The PDK used here is ASAP7 with modified .lib files: the timing, capacitance and power values were changed, while the .lef, .gds and wire RC files are unchanged. All results below are for the modified .lib, and differ from what the original PDK gives.

**src/rtl/rgb_fade_ctrl.sv**
```systemverilog
// RGB LED PWM sequencer: accepts colour commands over valid/ready and drives the three
// driver PWM inputs, either jumping to the target duty or ramping one step per tick.
module rgb_fade_ctrl #(
   parameter int FREQ     = 8_000_000,
   parameter int PWM_BITS = 8,
   parameter int STEP_HZ  = 1000
) (
   input  logic                    clk,
   input  logic                    rst,
   input  logic                    cmd_valid,
   output logic                    cmd_ready,
   input  logic [3*PWM_BITS-1:0]   cmd_color,
   input  logic                    cmd_instant,
   output logic [2:0]              pwm,
   output logic                    busy,
   output logic                    done
);

   localparam int DIV = FREQ / STEP_HZ;
   localparam int SCW = (DIV > 1) ? $clog2(DIV) : 1;
   localparam logic [PWM_BITS-1:0] PWM_LAST  = {{(PWM_BITS-1){1'b1}}, 1'b0};
   localparam logic [PWM_BITS-1:0] DUTY_ONE  = PWM_BITS'(1);
   localparam logic [SCW-1:0]      STEP_LAST = SCW'(DIV - 1);
   localparam logic [SCW-1:0]      STEP_ONE  = SCW'(1);

   typedef enum logic {IDLE, FADE} state_t;

   state_t                     state_q, state_d;
   logic [2:0][PWM_BITS-1:0]   cur_q, cur_d;
   logic [2:0][PWM_BITS-1:0]   tgt_q, tgt_d;
   logic [2:0][PWM_BITS-1:0]   act_q, act_d;
   logic [2:0][PWM_BITS-1:0]   stepped;
   logic [PWM_BITS-1:0]        pwmCtr_q, pwmCtr_d;
   logic [SCW-1:0]             stepCtr_q, stepCtr_d;
   logic [2:0]                 pwm_q, pwm_d;
   logic                       done_q, done_d;
   logic                       accept;
   logic                       tick;
   logic                       pwmWrap;

   assign cmd_ready = (state_q == IDLE) && !rst;
   assign accept    = cmd_valid && cmd_ready;
   assign tick      = (stepCtr_q == STEP_LAST);
   assign pwmWrap   = (pwmCtr_q == PWM_LAST);
   assign busy      = (state_q == FADE);
   assign pwm       = pwm_q;
   assign done      = done_q;

   // Each channel independently moves one duty step toward its own target.
   always_comb begin
      stepped = cur_q;
      for (int i = 0; i < 3; i++) begin
         if (cur_q[i] < tgt_q[i]) begin
            stepped[i] = cur_q[i] + DUTY_ONE;
         end else if (cur_q[i] > tgt_q[i]) begin
            stepped[i] = cur_q[i] - DUTY_ONE;
         end
      end
   end

   always_comb begin
      state_d   = state_q;
      cur_d     = cur_q;
      tgt_d     = tgt_q;
      stepCtr_d = stepCtr_q;
      done_d    = 1'b0;
      pwmCtr_d  = pwmWrap ? '0 : pwmCtr_q + DUTY_ONE;
      // Duties are only picked up at the period wrap so no period is ever cut short.
      act_d     = pwmWrap ? cur_q : act_q;
      for (int i = 0; i < 3; i++) begin
         pwm_d[i] = (pwmCtr_q < act_q[i]);
      end

      case (state_q)
         IDLE: begin
            if (accept) begin
               if (cmd_instant || (cmd_color == cur_q)) begin
                  cur_d  = cmd_color;
                  done_d = 1'b1;
               end else begin
                  tgt_d     = cmd_color;
                  stepCtr_d = '0;
                  state_d   = FADE;
               end
            end
         end
         FADE: begin
            if (tick) begin
               stepCtr_d = '0;
               cur_d     = stepped;
               if (stepped == tgt_q) begin
                  state_d = IDLE;
                  done_d  = 1'b1;
               end
            end else begin
               stepCtr_d = stepCtr_q + STEP_ONE;
            end
         end
      endcase
   end

   always_ff @(posedge clk) begin
      if (rst) begin
         state_q   <= IDLE;
         cur_q     <= '0;
         tgt_q     <= '0;
         act_q     <= '0;
         pwmCtr_q  <= '0;
         stepCtr_q <= '0;
         pwm_q     <= '0;
         done_q    <= 1'b0;
      end else begin
         state_q   <= state_d;
         cur_q     <= cur_d;
         tgt_q     <= tgt_d;
         act_q     <= act_d;
         pwmCtr_q  <= pwmCtr_d;
         stepCtr_q <= stepCtr_d;
         pwm_q     <= pwm_d;
         done_q    <= done_d;
      end
   end

endmodule

```
**config.mk**
```make
export PLATFORM = asap7
export DESIGN_NAME = rgb_fade_ctrl
export DESIGN_NICKNAME = d
export VERILOG_FILES = /design/src/rtl/rgb_fade_ctrl.sv
export SDC_FILE = /design/constraint.sdc
export NUM_CORES = 1
export LEC_CHECK = 0
export ABC_AREA = 1
export BC_NLDM_LIB_FILES = /design/modified/asap7sc7p5t_AO_RVT_FF_nldm_211120.lib /design/modified/asap7sc7p5t_INVBUF_RVT_FF_nldm_220122.lib /design/modified/asap7sc7p5t_OA_RVT_FF_nldm_211120.lib /design/modified/asap7sc7p5t_SIMPLE_RVT_FF_nldm_211120.lib /design/modified/asap7sc7p5t_SEQ_RVT_FF_nldm_220123.lib
export BUFFER_PORTS_ARGS = -buffer_cell BUFx2_ASAP7_75t_R
export CAP_MARGIN = 20
export CORE_ASPECT_RATIO = 0.5
export CORE_UTILIZATION = 55
export CORNER = BC
export DETAILED_ROUTE_END_ITERATION = 8
export PLACE_DENSITY = 0.78
export SLEW_MARGIN = 25
export SYNTH_ARGS = -nofsm -noshare
export SYNTH_HDL_FRONTEND = slang
export SYNTH_SLANG_ARGS = --single-unit
export TNS_END_PERCENT = 50
```
**constraint.sdc**
```tcl
# times in ps, capacitances in fF
create_clock -name clk -period 1280 [get_ports clk]
set_input_delay 64 -clock clk [delete_from_list [all_inputs] [get_ports clk]]
set_output_delay 64 -clock clk [all_outputs]
set_load 2 [all_outputs]
```
**asap7_excerpts/config.mk**
```make
# From asap7/config.mk (excerpt)
# The design's config.mk overrides what is set with ?=.
export DONT_USE_CELLS          = *x1p*_ASAP7* *xp*_ASAP7*
export DONT_USE_CELLS          += SDF* ICG*
export MIN_ROUTING_LAYER       ?= M2
export MIN_CLK_ROUTING_LAYER   ?= M4
export MAX_ROUTING_LAYER       ?= M7
```
**asap7_excerpts/tech.lef**
```lef
# From asap7/lef/asap7_tech_1x_201209.lef (excerpt)
LAYER M2
  TYPE ROUTING ;
  DIRECTION HORIZONTAL ;
  WIDTH 0.018 ;
  PITCH 0.045 0.036 ;
END M2
LAYER M3
  TYPE ROUTING ;
  DIRECTION VERTICAL ;
  PITCH 0.036 ;
  WIDTH 0.018 ;
END M3
LAYER M4
  TYPE ROUTING ;
  DIRECTION HORIZONTAL ;
  PITCH 0.048 ;
  WIDTH 0.024 ;
END M4
LAYER M5
  TYPE ROUTING ;
  DIRECTION VERTICAL ;
  PITCH 0.048 ;
  WIDTH 0.024 ;
END M5
LAYER M6
  TYPE ROUTING ;
  DIRECTION HORIZONTAL ;
  PITCH 0.064 ;
  WIDTH 0.032 ;
END M6
LAYER M7
  TYPE ROUTING ;
  DIRECTION VERTICAL ;
  PITCH 0.064 ;
  WIDTH 0.032 ;
  TYPE ROUTING ;
  DIRECTION VERTICAL ;
END M7
# From asap7/lef/asap7sc7p5t_28_R_1x_220121a.lef (excerpt)
SITE asap7sc7p5t
  CLASS CORE ;
  SIZE 0.054 BY 0.270 ;
END asap7sc7p5t
```
**asap7_excerpts/setRC.tcl**
```tcl
# From asap7/setRC.tcl (excerpt)
# Resistance in kohm and capacitance in fF, per um of wire. Final timing uses extracted values instead.
set_layer_rc -layer M2 -resistance 4.62311E-02 -capacitance 1.84542E-01
set_layer_rc -layer M3 -resistance 3.63251E-02 -capacitance 1.53955E-01
set_layer_rc -layer M4 -resistance 2.03083E-02 -capacitance 1.89434E-01
set_layer_rc -layer M5 -resistance 1.93005E-02 -capacitance 1.71593E-01
set_layer_rc -layer M6 -resistance 1.18619E-02 -capacitance 1.76146E-01
set_layer_rc -layer M7 -resistance 1.25311E-02 -capacitance 1.47030E-01
set_wire_rc -signal -resistance 3.23151E-02 -capacitance 1.73323E-01
set_wire_rc -clock -resistance 5.13971E-02 -capacitance 1.44549E-01
```
**asap7_excerpts/modified/cells.lib**
```liberty
/* Modified .lib (not the original ASAP7 values) */
/* Excerpt of the modified library that the flow read. It holds, for a selection of cell families,
   the type with the most instances after synthesis of the first run. It also covers part of the
   worst setup path after layout of the first run. Delay tables are given for some arcs of that
   path, cut to the rows and columns near its slews and loads. Further tables are examples, with
   their first few index points only. All files have the units and conditions of the first.
   Everything else is left out. */
/* /design/modified/asap7sc7p5t_AO_RVT_FF_nldm_211120.lib (modified) */
library (asap7sc7p5t_AO_RVT_FF_nldm_211120) {
  delay_model : table_lookup;
  capacitive_load_unit (1,ff);
  leakage_power_unit : "1pW";
  time_unit : "1ps";
  voltage_unit : "1V";
  input_threshold_pct_fall : 50;
  input_threshold_pct_rise : 50;
  nom_voltage : 0.77;
  output_threshold_pct_fall : 50;
  output_threshold_pct_rise : 50;
  slew_lower_threshold_pct_fall : 10;
  slew_lower_threshold_pct_rise : 10;
  slew_upper_threshold_pct_fall : 90;
  slew_upper_threshold_pct_rise : 90;
  lu_table_template (delay_template_7x7_x1) {
    variable_1 : input_net_transition;
    variable_2 : total_output_net_capacitance;
  }
  cell (AO21x1_ASAP7_75t_R) {
    area : 0.08748;
    leakage_power () {
      value : 118.922;
    }
    pin (Y) {
      direction : output;
      function : "(A1 * A2) + (B)";
    }
    pin (A1) {
      direction : input;
      capacitance : 0.700609;
    }
    pin (A2) {
      direction : input;
      capacitance : 0.716615;
    }
    pin (B) {
      direction : input;
      capacitance : 0.716943;
    }
  }
  cell (AOI21x1_ASAP7_75t_R) {
    area : 0.11664;
    pin (Y) {
      direction : output;
      function : "(!A1 * !B) + (!A2 * !B)";
      timing () {
        related_pin : "A2";
        timing_sense : negative_unate;
        timing_type : combinational;
        cell_fall (delay_template_7x7_x1) {
          index_1 ("10, 20, 40");
          index_2 ("1.44, 2.88, 5.76");
          values ( \
            "14.3011, 19.2407, 28.9437", \
            "16.8788, 22.3573, 32.3689", \
            "20.6324, 27.0023, 38.3415" \
          );
        }
      }
    }
    pin (A1) {
      direction : input;
      capacitance : 1.40096;
    }
    pin (A2) {
      direction : input;
      capacitance : 1.23144;
    }
    pin (B) {
      direction : input;
      capacitance : 1.40303;
    }
  }
}
/* /design/modified/asap7sc7p5t_INVBUF_RVT_FF_nldm_220122.lib (modified) */
library (asap7sc7p5t_INVBUF_RVT_FF_nldm_211120) {
  lu_table_template (delay_template_7x7_x1) {
    variable_1 : input_net_transition;
    variable_2 : total_output_net_capacitance;
  }
  cell (BUFx2_ASAP7_75t_R) {
    area : 0.0729;
    leakage_power () {
      value : 91.3275;
    }
    pin (Y) {
      direction : output;
      function : "A";
      timing () {
        related_pin : "A";
        timing_sense : positive_unate;
        timing_type : combinational;
        cell_rise (delay_template_7x7_x1) {
          index_1 ("5, 10");
          index_2 ("1.44, 2.88");
          values ( \
            "14.8863, 17.5691", \
            "16.675, 19.351" \
          );
        }
      }
    }
    pin (A) {
      direction : input;
      capacitance : 0.721303;
    }
  }
  cell (INVx1_ASAP7_75t_R) {
    area : 0.04374;
    leakage_power () {
      value : 42.0749;
    }
    pin (Y) {
      direction : output;
      function : "!A";
    }
    pin (A) {
      direction : input;
      capacitance : 0.711065;
    }
  }
  cell (INVx2_ASAP7_75t_R) {
    area : 0.05832;
    pin (Y) {
      direction : output;
      function : "!A";
      timing () {
        related_pin : "A";
        timing_sense : negative_unate;
        timing_type : combinational;
        cell_rise (delay_template_7x7_x1) {
          index_1 ("40, 80");
          index_2 ("46.08, 92.16");
          values ( \
            "96.4494, 172.959", \
            "114.238, 190.539" \
          );
        }
      }
    }
    pin (A) {
      direction : input;
      capacitance : 1.37327;
    }
  }
}
/* /design/modified/asap7sc7p5t_OA_RVT_FF_nldm_211120.lib (modified) */
library (asap7sc7p5t_OA_RVT_FF_nldm_211120) {
  lu_table_template (delay_template_7x7_x1) {
    variable_1 : input_net_transition;
    variable_2 : total_output_net_capacitance;
  }
  power_lut_template (power_template_7x7_x1) {
    variable_1 : input_transition_time;
    variable_2 : total_output_net_capacitance;
  }
  cell (OA21x2_ASAP7_75t_R) {
    area : 0.10206;
    leakage_power () {
      value : 145.623;
    }
    pin (Y) {
      direction : output;
      function : "(A1 * B) + (A2 * B)";
      internal_power () {
        related_pin : "B";
        when : "(!A1 * A2)";
        rise_power (power_template_7x7_x1) {
          index_1 ("5, 10, 20");
          index_2 ("1.44, 2.88, 5.76");
          values ( \
            "0.351549, 0.367818, 0.385947", \
            "0.341996, 0.357186, 0.376278", \
            "0.334296, 0.345165, 0.351861" \
          );
        }
      }
    }
    pin (A1) {
      direction : input;
      capacitance : 0.754396;
    }
    pin (A2) {
      direction : input;
      capacitance : 0.791158;
    }
    pin (B) {
      direction : input;
      capacitance : 0.776312;
    }
  }
  cell (OAI21x1_ASAP7_75t_R) {
    area : 0.11664;
    pin (Y) {
      direction : output;
      function : "(!A1 * !A2) + (!B)";
      timing () {
        related_pin : "A2";
        timing_sense : negative_unate;
        timing_type : combinational;
        cell_fall (delay_template_7x7_x1) {
          index_1 ("80, 160, 320");
          index_2 ("1.44, 2.88");
          values ( \
            "22.3746, 29.5364", \
            "27.085, 36.5446", \
            "31.5321, 44.0164" \
          );
        }
      }
    }
    pin (A1) {
      direction : input;
      capacitance : 1.51184;
    }
    pin (A2) {
      direction : input;
      capacitance : 1.31628;
    }
    pin (B) {
      direction : input;
      capacitance : 1.68225;
    }
  }
}
/* /design/modified/asap7sc7p5t_SIMPLE_RVT_FF_nldm_211120.lib (modified) */
library (asap7sc7p5t_SIMPLE_RVT_FF_nldm_250407) {
  lu_table_template (delay_template_7x7) {
    variable_1 : input_net_transition;
    variable_2 : total_output_net_capacitance;
  }
  power_lut_template (power_template_7x7) {
    variable_1 : input_transition_time;
    variable_2 : total_output_net_capacitance;
  }
  cell (AND2x2_ASAP7_75t_R) {
    area : 0.08748;
    cell_leakage_power : 77.6811;
    leakage_power () {
      value : 77.6811;
    }
    pin (Y) {
      direction : output;
      function : "(A * B)";
      timing () {
        related_pin : "A";
        timing_sense : positive_unate;
        timing_type : combinational;
        cell_fall (delay_template_7x7) {
          index_1 ("20, 40");
          index_2 ("5.76, 11.52, 23.04, 46.08");
          values ( \
            "31.6187, 40.1604, 56.6581, 89.3854", \
            "38.2668, 46.8658, 63.3971, 96.0859" \
          );
        }
      }
    }
    pin (A) {
      direction : input;
      capacitance : 0.582493;
    }
    pin (B) {
      direction : input;
      capacitance : 0.594321;
    }
  }
  cell (MAJx2_ASAP7_75t_R) {
    area : 0.13122;
    cell_leakage_power : 127.088;
    leakage_power () {
      value : 127.088;
    }
    pin (Y) {
      direction : output;
      function : "(A * B) + (A * C) + (B * C)";
      timing () {
        related_pin : "A";
        timing_sense : positive_unate;
        timing_type : combinational;
        cell_rise (delay_template_7x7) {
          index_1 ("5, 10");
          index_2 ("1.44, 2.88");
          values ( \
            "24.2814, 28.0381", \
            "26.3917, 30.1426" \
          );
        }
      }
    }
    pin (A) {
      direction : input;
      capacitance : 0.59408;
    }
    pin (B) {
      direction : input;
      capacitance : 1.12563;
    }
    pin (C) {
      direction : input;
      capacitance : 0.969354;
    }
  }
  cell (NAND2x1_ASAP7_75t_R) {
    area : 0.08748;
    cell_leakage_power : 86.1669;
    leakage_power () {
      value : 86.1669;
    }
    pin (Y) {
      direction : output;
      function : "(!A) + (!B)";
      timing () {
        related_pin : "A";
        timing_sense : negative_unate;
        timing_type : combinational;
        cell_rise (delay_template_7x7) {
          index_1 ("5, 10, 20");
          index_2 ("0.72, 1.44, 2.88");
          values ( \
            "13.8813, 17.4654, 24.4322", \
            "16.8152, 20.4207, 27.435", \
            "22.0068, 26.2967, 33.5876" \
          );
        }
      }
    }
    pin (A) {
      direction : input;
      capacitance : 1.21925;
    }
    pin (B) {
      direction : input;
      capacitance : 1.22102;
    }
  }
  cell (NOR2x1_ASAP7_75t_R) {
    area : 0.08748;
    cell_leakage_power : 70.1855;
    leakage_power () {
      value : 70.1855;
    }
    pin (Y) {
      direction : output;
      function : "(!A * !B)";
      timing () {
        related_pin : "A";
        timing_sense : negative_unate;
        timing_type : combinational;
        cell_rise (delay_template_7x7) {
          index_1 ("5, 10");
          index_2 ("0.72, 1.44");
          values ( \
            "8.78647, 11.2328", \
            "10.3647, 12.8891" \
          );
        }
      }
      internal_power () {
        related_pin : "B";
        rise_power (power_template_7x7) {
          index_1 ("5, 10");
          index_2 ("0.72, 1.44, 2.88");
          values ( \
            "0.827543, 0.846668, 0.862049", \
            "0.80628, 0.82214, 0.843041" \
          );
        }
      }
    }
    pin (A) {
      direction : input;
      capacitance : 1.15481;
    }
    pin (B) {
      direction : input;
      capacitance : 1.17044;
    }
  }
  cell (OR2x2_ASAP7_75t_R) {
    area : 0.08748;
    cell_leakage_power : 120.683;
    leakage_power () {
      value : 120.683;
    }
    pin (Y) {
      direction : output;
      function : "(A) + (B)";
      timing () {
        related_pin : "A";
        timing_sense : positive_unate;
        timing_type : combinational;
        cell_rise (delay_template_7x7) {
          index_1 ("5, 10, 20");
          index_2 ("1.44, 2.88");
          values ( \
            "15.4264, 17.9701", \
            "17.112, 19.6491", \
            "20.2888, 22.8258" \
          );
        }
      }
    }
    pin (A) {
      direction : input;
      capacitance : 0.688943;
    }
    pin (B) {
      direction : input;
      capacitance : 0.68645;
    }
  }
  cell (XOR2x2_ASAP7_75t_R) {
    area : 0.16038;
    cell_leakage_power : 154.566;
    leakage_power () {
      value : 154.566;
    }
    pin (Y) {
      direction : output;
      function : "(A * !B) + (!A * B)";
      timing () {
        related_pin : "B";
        timing_sense : non_unate;
        timing_type : combinational;
        cell_rise (delay_template_7x7) {
          index_1 ("40, 80, 160");
          index_2 ("1.44, 2.88, 5.76");
          values ( \
            "59.6616, 64.4149, 72.5423", \
            "71.4115, 76.1712, 84.314", \
            "88.7847, 93.5535, 101.714" \
          );
        }
      }
    }
    pin (A) {
      direction : input;
      capacitance : 0.85641;
    }
    pin (B) {
      direction : input;
      capacitance : 0.930296;
    }
  }
}
/* /design/modified/asap7sc7p5t_SEQ_RVT_FF_nldm_220123.lib (modified) */
library (asap7sc7p5t_SEQ_RVT_FF_nldm_220123) {
  lu_table_template (delay_template_7x7) {
    variable_1 : input_net_transition;
    variable_2 : total_output_net_capacitance;
  }
  power_lut_template (passive_power_template_7x1) {
    variable_1 : input_transition_time;
  }
  cell (DFFHQNx1_ASAP7_75t_R) {
    area : 0.2916;
    leakage_power () {
      value : 230.568;
    }
    pin (QN) {
      direction : output;
      function : "IQN";
      timing () {
        related_pin : "CLK";
        timing_sense : non_unate;
        timing_type : rising_edge;
        cell_rise (delay_template_7x7) {
          index_1 ("20, 40, 80");
          index_2 ("5.76, 11.52");
          values ( \
            "98.7462, 126.99", \
            "105.311, 133.554", \
            "113.853, 142.079" \
          );
        }
      }
    }
    pin (CLK) {
      direction : input;
      capacitance : 0.464589;
      internal_power () {
        when : "(!D * !QN)";
        fall_power (passive_power_template_7x1) {
          index_1 ("5, 10, 20");
          values ( \
            "0.788333, 0.78197, 0.776306" \
          );
        }
      }
    }
    pin (D) {
      direction : input;
      capacitance : 0.553001;
    }
    ff (IQN,IQNN) {
      clocked_on : "CLK";
      next_state : "!D";
    }
  }
}
```
Results with the modified .lib:
* Word level (Yosys, flattened, before mapping) *
Cells that the tools add are included.

operators by class
  add/subtract/negate cells = 8
  $lt $le $gt $ge = 9
  eq/ne operators = 8
  mux-type cells = 24
  bitwise operators = 2
  reductions and logical operators = 8

operators by type and width
  cell                     count
  $mux W24                 3
  $eq A24 B24 Y1           2
  $lt A8 B8 Y1             6
  $mux W8                  6
  $pmux W24 S2             1
  $mux W13                 3
  $add A8 B1 Y8 const B    4
  $pmux W13 S2             1
  $gt A8 B8 Y1             3
  $sub A8 B1 Y8 const B    3
  $add A13 B1 Y13 const B  1
  $eq A13 B13 Y1 const B   1
  $eq A8 B8 Y1 const B     1
  $mux W1                  8
  $reduce_and A3 Y1        2
  $ne A2 B1 Y1 const B     2
  $ne A2 B2 Y1 const B     2
  $pmux W1 S2              2
  $logic_and A1 B1 Y1      2
  $not A1 Y1               2
  $reduce_and A2 Y1        1
  $reduce_or A2 Y1         1
  $logic_not A1 Y1         1
  $logic_or A1 B1 Y1       1

word-level totals
  register bits after elaboration = 98
  input port bits = 28
  output and inout bits = 6
  logic and storage cells = 73

* Logic depth before layout (Yosys ltp) *
Gate-level depths: netlist of the first run.

  depth after elaboration = 7
  depth in mapped cells = 17
  mapped depth without buffers = 17

* Least setup slack after synthesis of the first run *
OpenSTA, ideal clock, no wires.

  kind = register to register
  start = register cur_q[14] (netlist bit)
  end = register done_q, in the netlist done
  library setup time = 24.7 ps
  arrival time = 454.6 ps
  required time = 1,255.3 ps
  path slack = 800.7 ps
  cell stages (with the launch flop) = 15
  path buffers = 0
  clock period less this slack = 479.3 ps
  cells stage by stage = DFFHQNx1 > XOR2x1 > NOR2x2 > AND2x4 > INVx3 > OAI21x1 > NOR2x1 > NOR2x1 > NOR2x1 > OR2x2 > OR3x1 > NOR3x1 > AND4x1 > AOI21x1 > NOR2x1

between the ends
  cells in the longest elaborated chain, start to end = 7
  elaborated cells on any way between the ends = 14
  those cells by class = 2 x add/sub; 2 x order compare; 2 x eq/ne; 7 x mux; 1 x reduce/logical

ends and longest elaborated chain
  what                                                  line    source
  start: declaration                                    29      logic [2:0][PWM_BITS-1:0] cur_q, cur_d;
  start signal: assignment                              114     cur_q <= cur_d;
  $sub A8 B1 Y8 / $gt A8 B8 Y1 (equally long branches)  56, 55
  $mux W8                                               55      end else if (cur_q[i] > tgt_q[i]) begin
  $mux W8                                               53      if (cur_q[i] < tgt_q[i]) begin
  $eq A24 B24 Y1                                        91      if (stepped == tgt_q) begin
  $mux W1                                               91
  $mux W1                                               88      if (tick) begin
  $pmux W1 S2 *                                         74      case (state_q)
  end signal: assignment                                120     done_q <= done_d;
  end: declaration                                      36      logic done_q, done_d;

Every way passes the cells marked *; elsewhere a longest branch is shown, timed or not.
A chain may end at the register's enable or synchronous reset.

* Final worst setup path of the first run *
  start = register cur_q[8] (netlist bit)
  end = register tgt_q[19] (netlist bit)

between the ends
  cells in the longest elaborated chain, start to end = 4

ends and longest elaborated chain
  what                                line  source
  $eq A24 B24 Y1                      77    if (cmd_instant || (cmd_color == cur_q)) begin
  $logic_or A1 B1 Y1                  77
  $not A1 Y1 (no source line)         n/a
  $reduce_and A3 Y1 (no source line)  n/a
  end signal: assignment              115   tgt_q <= tgt_d;
  end: declaration                    30    logic [2:0][PWM_BITS-1:0] tgt_q, tgt_d;

No other way between the ends.

* Use of the excerpt's cells after synthesis of the first run *
instances and area
  cell              count  total area (um^2)
  NOR2x1            156    13.647
  INVx1             126    5.511
  DFFHQNx1          98     28.577
  OA21x2            85     8.675
  AND2x2            72     6.299
  AO21x1            70     6.124
  XOR2x2            49     7.859
  OAI21x1           44     5.132
  AOI21x1           43     5.016
  NAND2x1           36     3.149
  BUFx2             31     2.260
  OR2x2             17     1.487
  MAJx2             6      0.787
  INVx2             5      0.292
  other types (20)  125    14.711
  all cells         963    109.525

* Cell delays on the worst setup path of the routed design of the first run *
Loads are pin plus wire capacitance. Wire resistance can move a delay away from a plain table lookup.

launch
  kind = register to register
  clock arrival at the launching flip-flop = 60.7 ps

arc by arc
  cell      arc        transitions   wire delay to the input (ps)  input transition (ps)  load (fF)  arc delay (ps)
  DFFHQNx1  CLK to QN  rise to rise  0.0                           23.5                   8.42       112.7
  XOR2x2    B to Y     rise to rise  0.5                           104.2                  0.73       74.3
  AND3x1    B to Y     rise to rise  0.1                           15.4                   0.79       23.1
  AND5x1    B to Y     rise to rise  0.1                           11.5                   1.06       35.1
  AND5x1    B to Y     rise to rise  0.1                           17.0                   1.31       37.3
  AOI21x1   A2 to Y    rise to fall  0.1                           18.7                   3.25       23.2
  AND2x2    A to Y     fall to fall  0.1                           35.9                   13.90      48.1
  INVx2     A to Y     fall to rise  2.3                           49.3                   51.10      99.2
  OAI21x1   A2 to Y    rise to fall  21.3                          223.6                  1.50       29.3
  AOI21x1   B to Y     fall to rise  0.1                           52.4                   0.63       26.1

end of the path
  arrival time = 593.8 ps
  required time = 1,322.0 ps
  path slack = 728.2 ps

Results with the modified .lib:
==> metrics.cfg, run 1 <==
[power_and_ir_drop]
ir_drop_uv=1040
power_per_cell_area_nw_per_um2=3150
finalPower_mw=0.356
p_leak_nw=98.4

[route]
top_layer=M5
drtIter0Drc=93
wl_m4_um=239
routed_wl_mm=2.21
wl_per_cell_um=2.10
dr.pass1.iters=4
routed_via_density=7.45
vias=7825
ant_nets=0
wl_m3_um=984
m2_length_um=945
drc=0

[finish]
syn_to_final_growth_pct=3.09
diodes=0
finalInstanceArea_um2=113
drive_gt1_share_pct=31.4
finalNetCount=1001

[job]
cap_violations=0

[clocking]
cts.clk_slew.worst_paths_ps=24
cts_buffers=9
cts_tree=built
cts_hold_buffers=0
cts-root-buf=BUFx4
post-cts-setup-buffers=0
ctsHtreeMaxLevel=3
clock_latency_ps=62
clock-sinks=98
ctsResizeCount=0
clk_path_buf_depth=2

[critical_path]
cp-startpoint=cur_q[8]$_SDFFE_PP0P_
slowest_stage=DFFHQNx1
crit_path_end_kind=flip-flop
path_delay_family=simple AND/OR/NAND/NOR gates
cp-endpoint=tgt_q[19]$_SDFFE_PP0P_
reg2reg_from=cur_q[8]$_SDFFE_PP0P_
worstSetupPathType=flip-flop to flip-flop
r2r_slack_ps=728
cp.depth=9
cp.buffers_inverters=1
path_cells=XOR2x2, AND3x1, AND5x1, AND5x1, AOI21x1, AND2x2, INVx2, OAI21x1, AOI21x1
worstPathMaxFanout=40
r2r_end=tgt_q[19]$_SDFFE_PP0P_
cp-start-kind=flip-flop
slowest_delay_ps=113
r2r_cells=9
crit_arrival_ps=594
cp.required_ps=1322

[run_status]
outcome=finished, final reports clean

[synthesis]
syn_area_per_cell_um2=0.114
synth_warnings=1
syn-num-nets=991
ys_ff_latch=98
ys.flop_type=DFFHQNx1
postSynthCellCount=963
synth_cell_type_count=34
netlist_area_um2=110
yosysSeqAreaShare_pct=26.1
synthArstFlopShare_pct=0

[floorplanning]
io_pins=34
rows=36
dieArea_um2=263
initial_core_util_pct=56.5
die_h_um=12.0
die_w_um=22.0
core_area_um2=194

[timing]
finalMaxSlewViolations=0
max_freq_mhz=1810
tns_ps=0
clock_skew_ps=4.28
period_share_pct=43.1
hold_slack_ps=18.0
setup_viol=0
finalHoldViolations=0
tightest_slew_ps=229
layout_min_cycle_time_ps=552
timing.slew.headroom_pct=28.5
rsz0062_at_grt=no

[global_route]
overflow=0
grt_start_max_net_pins=41
grt_pass1_wl_mm=3.50
grtUsageTotal_pct=10.3
grt_pass1_vias=7098

[place]
place_area_um2=111
gp_congestion=0.608
dp_hpwl_mm=1.65
port-buffer-count=33

[hold_path]
min-delay-start=cmd_color[1]
hold_class=primary input to flip-flop

## kinds of logic (layout without fill, tap and decap cells)
group	after synthesis	count (layout)	synth area share (%)
AO/OA/AOI/OAI	262	262	25.2
XOR/XNOR	53	53	7.77
adder cells (fa/ha/maj)	6	6	0.719
buffers and inverters	170	185	8.09
flip-flops	98	98	26.1
AND/OR/NAND/NOR	374	374	32.1
## worst reg2reg max path: stages (launching register included)
cell and delay (ps):
DFFHQNx1 113, XOR2x2 75, AND3x1 23, AND5x1 35
AND5x1 37, AOI21x1 23, AND2x2 48, INVx2 101
OAI21x1 51, AOI21x1 26
## area by class of cell
class	count	area, um2
Timing Repair Buffer	36	2.67
Multi-Input combinational cell	695	72.1
Inverter	133	5.99
Clock buffer	11	1.15
Sequential cell	98	28.6
Tap cell	72	2.10
Fill cell	1036	80.8
Clock inverter	5	0.321
## through the flow
| step | util (%) | setup WS, ps | instances |
|---|---|---|---|
| floorplan | - | 801 | 963 |
| global placement | 57.5 | 735 | 1034 |
| detailed placement | 57.5 | 730 | 1034 |
| CTS | 58.3 | 734 | 1050 |
| global route | 58.3 | 715 | 1050 |
| finish | 58.3 | 728 | 1050 |
## synth_stat cells (3+ instances only)
cell type	count	area (um2)
OA21x2	85	8.68
OR4x1	5	0.510
AND5x1	4	0.467
AND2x2	72	6.30
OR3x1	3	0.262
OAI21x1	44	5.13
AND4x1	5	0.510
NOR2x1	156	13.6
BUFx2	31	2.26
AO22x1	6	0.787
XOR2x2	49	7.86
AND3x1	44	3.85
INVx2	5	0.292
NOR3x1	23	3.69
NAND2x1	36	3.15
AO21x1	70	6.12
AOI21x1	43	5.02
XNOR2x2	3	0.481
BUFx3	4	0.350
AOI22x1	6	0.875
OR2x2	17	1.49
MAJx2	6	0.787
INVx1	126	5.51
DFFHQNx1	98	28.6
NOR2x2	6	0.875
OA211x2	5	0.583
## sequential cells by signal (all words and copies together), names as in the netlist
signal,cells
cur_q,24
busy,1
act_q,24
done,1
stepCtr_q,13
pwmCtr_q,8
pwm,3
tgt_q,24
## power by group
| group | switching, mW | leakage, nW | internal, mW | total, mW |
|---|---|---|---|---|
| logic | 0.0777 | 72.5 | 0.0769 | 0.155 |
| clock network | 0.0383 | 1.18 | 0.0272 | 0.0656 |
| registers | 0.00696 | 24.7 | 0.128 | 0.135 |
| total | 0.123 | 98.4 | 0.233 | 0.356 |
## worst min path at each step
stage	endpoint	slack, ps	cells past startpoint
detailed placement	act_q[0]$_SDFFE_PP0P_	71	1
global route	tgt_q[20]$_SDFFE_PP0P_	14	2
finish	tgt_q[1]$_SDFFE_PP0P_	18	2
CTS	tgt_q[1]$_SDFFE_PP0P_	17	2
global placement	act_q[16]$_SDFFE_PP0P_	70	1
floorplan	act_q[0]$_SDFFE_PP0P_	69	1
## layer usage
layer | vias to the layer above | global-route usage, %
M3 | 419 | 18.9
M5 | 0 | 1.75
M1 | 3136 | -
M2 | 4226 | 26.4
M7 | - | 0
M6 | 0 | 0
M4 | 44 | 3.15
## layout by cell type, fill, tap and decap left out, types with 4 or more instances in the layout
| master | instances |
|---|---|
| INVx2 | 8 |
| DFFHQNx1 | 97 |
| NAND2x1 | 36 |
| AO21x1 | 70 |
| INVx3 | 4 |
| NOR2x2 | 6 |
| AO22x1 | 6 |
| OA21x2 | 85 |
| OR4x1 | 5 |
| NOR2x1 | 156 |
| AND5x1 | 4 |
| AOI22x1 | 6 |
| OR2x2 | 17 |
| AND2x2 | 72 |
| AND3x1 | 44 |
| BUFx2 | 33 |
| AOI21x1 | 43 |
| OAI21x1 | 44 |
| MAJx2 | 6 |
| INVx1 | 125 |
| NOR3x1 | 23 |
| BUFx4 | 9 |
| XOR2x2 | 49 |
| AND4x1 | 5 |
| OA211x2 | 5 |
Note: power is estimated with default switching activity, not from simulation.
==> inputs of run 2 (changes only) <==
- ABC_AREA: 1 -> 0
- PLACE_DENSITY: 0.78 -> 0.79
- clock period: 1280 -> 545 ps (I/O delays scaled with it)
Results with the modified .lib:
==> run 2 against run 1 <==
Critical path depth unchanged. Fmax rose by 5.1%. Final area down 6.5%. Sequential power increased by 130%. Via count down 3.5%. Flip-flop and latch count is the same. Register-to-register slack got worse by 710 ps.
==> metrics.cfg, run 2 <==
[synthesis]
yosysMostFrequentCell=DFFHQNx1
synth_common_cells=DFFHQNx1, INVx1, NAND2x1
synth_comb_area_leader=compound AO/OA/AOI/OAI gates
netlist_area_um2=99.0
yosysTopAreaCellShare_pct=28.9
ys_ff_latch=98
synth-simple-area-share_pct=24.2
syn-num-nets=805
postSynthCellCount=777
synth_cell_type_count=47
synthAdderAreaFrac_pct=2.78
ys.flop_type=DFFHQNx1
yosysTopAreaCell=DFFHQNx1
synth_compound_area_share_pct=25.8
syn_area_per_cell_um2=0.127
synth_xor_xnor_area_share_pct=10.1
synth_warnings=1
yosysSeqAreaShare_pct=28.9
synthArstFlopShare_pct=0
yosys-top-cells-area=DFFHQNx1, OA211x2, XOR2x2

[floorplanning]
core_area_um2=174
die_w_um=21.0
initial_core_util_pct=57.1
dieArea_um2=241
rows=34
io_pins=34
die_h_um=11.5

[run_status]
outcome=finished, final reports clean

[timing]
finalHoldViolations=0
tightest_slew_ps=200
clock_skew_ps=5.03
hold_slack_ps=4.51
max_freq_mhz=1900
rsz0062_at_grt=no
layout_min_cycle_time_ps=525
period_share_pct=96.4
timing.slew.headroom_pct=37.6
tns_ps=0
finalMaxSlewViolations=0
setup_viol=0

[finish]
seqCellArea_um2=28.6
drive_gt1_share_pct=42.5
fillCellCount=897
diodes=0
reg_top3=act_q (24), cur_q (24), tgt_q (24)
syn_to_final_growth_pct=6.61
layout_common_cells=DFFHQNx1, INVx1, NAND2x1, OA211x2, BUFx2
finalNetCount=860
multi_input_area_um2=62.3
layout_commonest_cell=DFFHQNx1

[clocking]
cts_tree=built
cts_hold_buffers=21
clock_latency_ps=62
ctsResizeCount=0
post-cts-setup-buffers=0
cts.clk_slew.worst_paths_ps=25
clock-sinks=98
cts-root-buf=BUFx4
cts_buffers=9
clk_path_buf_depth=2
ctsHtreeMaxLevel=3

[critical_path]
slowest_delay_ps=97
path_cells=XNOR2x2, AND4x2, AO211x2, AND4x2, AO32x2, XOR2x1, AND4x1, AND5x1, OA21x2
r2r_end=done$_SDFF_PP0_
slowest_stage=DFFHQNx1
cp-start-kind=flip-flop
path_delay_family=simple AND/OR/NAND/NOR gates
cp.buffers_inverters=0
r2r_cells=9
crit_path_end_kind=flip-flop
cp.required_ps=592
worstSetupPathType=flip-flop to flip-flop
r2r_slack_ps=20
crit_arrival_ps=572
cp_common_cell=AND4x2
worstPathMaxFanout=12
cp-startpoint=cur_q[14]$_SDFFE_PP0P_
reg2reg_from=cur_q[14]$_SDFFE_PP0P_

[hold_path]
hold_depth=3
holdPathEnd=tgt_q[12]$_SDFFE_PP0P_
min-delay-start=cmd_color[12]
hold_class=primary input to flip-flop

[route]
routed_via_density=8.36
routed_wl_mm=2.14
dr.pass1.iters=4
drc=0
vias=7554
ant_nets=0
drtIter0Drc=231
wl_per_cell_um=2.37

[global_route]
grtUsageTotal_pct=10.8
grt_start_max_net_pins=62
grt_pass1_vias=6541
overflow=0
grt_pass1_wl_mm=3.31

[place]
gp_congestion=0.605
dp_hpwl_mm=1.53
port-buffer-count=33

[power_and_ir_drop]
ir_drop_uv=2660
p_leak_nw=89.1
power_per_cell_area_nw_per_um2=7460

[job]
cap_violations=0

run 2: how the worst max path moves through the flow:
stage | end | slack (ps) | depth (start not counted)
after global placement | done$_SDFF_PP0_ | 29 | 10
after CTS | done$_SDFF_PP0_ | 25 | 9
after floorplan | done$_SDFF_PP0_ | 41 | 9
after detailed placement | done$_SDFF_PP0_ | 24 | 10
after global routing | done$_SDFF_PP0_ | 10 | 10
final | done$_SDFF_PP0_ | 20 | 9
run 2: logic make-up (layout without fill, tap and decap cells):
kind of cell,after synthesis,in the layout
xor+xnor,62,62
fa+ha+maj,21,21
simple gates,251,251
compound gates,211,211
buf+inv,134,193
flops,98,98
run 2: layout make-up:
cell class / count / share of cell area [%]
Clock buffer: 12 / 1.34
Clock inverter: 3 / 0.193
Inverter: 86 / 3.59
Multi-Input combinational cell: 545 / 59.0
Sequential cell: 98 / 27.1
Tap cell: 68 / 1.88
Timing Repair Buffer: 92 / 6.91
run 2: through the flow:
stage | instances | utilization (%) | worst slack, ps | power (mW) | instance area (um2)
floorplan | 777 | - | 41.5 | 0.594 | 99.0
global placement | 867 | 59.0 | 29.4 | 0.622 | 102
detailed placement | 867 | 59.0 | 23.7 | 0.623 | 102
CTS | 903 | 60.8 | 25.4 | 0.785 | 105
global route | 904 | 60.8 | 10.4 | 0.804 | 106
finish | 904 | 60.8 | 19.8 | 0.787 | 106
run 2: worst min-delay path, stage by stage:
cell	delay, ps
BUFx2	12
BUFx2	17
OA211x2	32
run 2: routing by layer:
metal	track usage [%]	vias to the layer above	routed length, um
M7	0	-	0
M6	0	0	2
M5	2.08	6	44
M4	3.37	54	291
M3	20.1	609	980
M2	27.1	4045	822
M1	-	2840	-
run 2: where the power goes:
part           internal [mW]  switching [mW]  leakage (nW)
logic                  0.164           0.143          63.0
clock network         0.0777          0.0902          1.37
registers              0.302         0.00976          24.7
==> inputs of run 3 (changes only) <==
- CORE_MARGIN: not set -> 1.5
- PLACE_DENSITY: 0.79 -> not set
- PLACE_DENSITY_LB_ADDON: not set -> 0.2
Results with the modified .lib:
==> run 3 against run 2 <==
Final area up 0.57%. Clock skew up 0.13 ps. Power up 0.90%. Sequential share of layout area down 0.15 points. Combinational power about the same. Global-route usage down 1.1 points.
==> metrics.cfg, run 3 (same netlist as run 2, synthesis figures left out) <==
[run_status]
outcome=finished, final reports clean

[route]
vias=7442
wl_m4_um=269
ant_nets=0
wl_per_cell_um=2.39
dr.pass1.iters=5
routed_via_density=8.21
drtIter0Drc=260
wl_m3_um=941
top_layer=M6
m2_length_um=905
drc=0
routed_wl_mm=2.17

[finish]
layout_common_cells=DFFHQNx1, INVx1, NAND2x1, OA211x2, BUFx2
layout_commonest_cell=DFFHQNx1
reg_top3=act_q (24), cur_q (24), tgt_q (24)
syn_to_final_growth_pct=7.22
finalNetCount=862
finalInstanceArea_um2=106
diodes=0
drive_gt1_share_pct=42.8

[critical_path]
worstPathMaxFanout=12
cp-start-kind=flip-flop
crit_arrival_ps=574
r2r_end=done$_SDFF_PP0_
r2r_cells=10
cp.required_ps=595
r2r_slack_ps=21
slowest_stage=DFFHQNx1
worstSetupPathType=flip-flop to flip-flop
reg2reg_from=tgt_q[10]$_SDFFE_PP0P_
path_cells=XNOR2x1, AND2x2, AO32x1, AO211x2, AND4x2, AO32x2, XOR2x1, AND4x1, AND5x1, OA21x2
slowest_delay_ps=87
crit_path_end_kind=flip-flop

[timing]
setup_viol=0
finalMaxSlewViolations=0
timing.slew.headroom_pct=40.2
layout_min_cycle_time_ps=524
period_share_pct=96.1
finalHoldViolations=0
clock_skew_ps=5.16
worst_slack_ps=21.3
rsz0062_at_grt=no
max_freq_mhz=1910
hold_slack_ps=3.95
tightest_slew_ps=191
tns_ps=0

[floorplanning]
rows=34
die_w_um=22.0
core_area_um2=174
die_h_um=12.5
dieArea_um2=274
initial_core_util_pct=56.9
io_pins=34

[job]
cap_violations=0

[power_and_ir_drop]
finalPower_mw=0.795
power_per_cell_area_nw_per_um2=7480
ir_drop_uv=2460
p_leak_nw=89.7

[global_route]
overflow=0
grt_start_max_net_pins=62
grt_pass1_wl_mm=3.39
grtUsageTotal_pct=9.71
grt_pass1_vias=6544

[clocking]
clock_latency_ps=62
cts-root-buf=BUFx4
ctsResizeCount=0
ctsHtreeMaxLevel=3
cts_buffers=9
cts.clk_slew.worst_paths_ps=27
clock-sinks=98
cts_tree=built
clk_path_buf_depth=2

[place]
gp_congestion=0.615
dp_slack_ps=22.0
dp_hpwl_mm=1.57
port-buffer-count=33
place_area_um2=103

[hold_path]
hold_class=primary input to flip-flop
holdPathEnd=tgt_q[3]$_SDFFE_PP0P_
hold_depth=3
min-delay-start=cmd_color[3]

==> run 3: cell types whose count changed in the layout (fill, tap and decap cells not counted) <==
cell and delta:
BUFx3 +1, BUFx4f -1, BUFx5 -2, BUFx6f +2, CKINVDCx5p33 +1, INVx1 -1
INVx3 +2, INVx4 -1, INVx6 +2
==> run 3: final cells by class <==
class	instances	area, um2
clock buffer	10	1.18
clock inverter	6	0.773
fill	915	67.8
inverter	86	3.79
multi-input combinational	545	62.3
sequential	98	28.6
tap	68	1.98
timing repair buffer	94	7.55
==> run 3: worst max path at each step <==
stage	startpoint	endpoint	slack [ps]	depth (start not counted)
after floorplan	cur_q[22]$_SDFFE_PP0P_	done$_SDFF_PP0_	41	9
after global placement	tgt_q[10]$_SDFFE_PP0P_	done$_SDFF_PP0_	29	10
after detailed placement	tgt_q[11]$_SDFFE_PP0P_	done$_SDFF_PP0_	22	10
after CTS	tgt_q[11]$_SDFFE_PP0P_	done$_SDFF_PP0_	25	10
after global routing	tgt_q[11]$_SDFFE_PP0P_	done$_SDFF_PP0_	12	10
final	tgt_q[10]$_SDFFE_PP0P_	done$_SDFF_PP0_	21	10
==> run 3: through the flow <==
| stage | utilization, % | std cells |
|---|---|---|
| after global placement | 59.0 | 870 |
| after CTS | 61.0 | 907 |
| after global routing | 61.0 | 907 |
| final | 61.0 | 907 |
| after floorplan | - | 777 |
| after detailed placement | 59.0 | 870 |
==> run 3: power by group <==
| group | leakage, nW | total, mW | internal, mW | switching (mW) |
|---|---|---|---|---|
| sequential | 24.7 | 0.312 | 0.302 | 0.00966 |
| clock | 1.56 | 0.173 | 0.0705 | 0.103 |
| combinational | 63.4 | 0.309 | 0.166 | 0.143 |
| total | 89.7 | 0.795 | 0.539 | 0.256 |
==> run 3: timing repair <==
item / CTS / global route
setup buffers: 0 / 0
hold buffers: 21 / 0
endpoints found under the hold margin: 32 / 0
==> run 3: layer usage <==
layer / global-route usage, % / vias to the layer above
M1: - / 2846
M2: 24.8 / 4060
M3: 17.4 / 483
M4: 3.10 / 51
M5: 1.90 / 2
M6: 0 / 0
M7: 0 / -
==> run 3: critical path, delay by kind of cell, from the launching register on <==
kind             cells  cell delay (ps)
AND/OR/NAND/NOR      4              147
AO/OA/AOI/OAI        4              187
XOR/XNOR             2               88
flip-flops           1               87
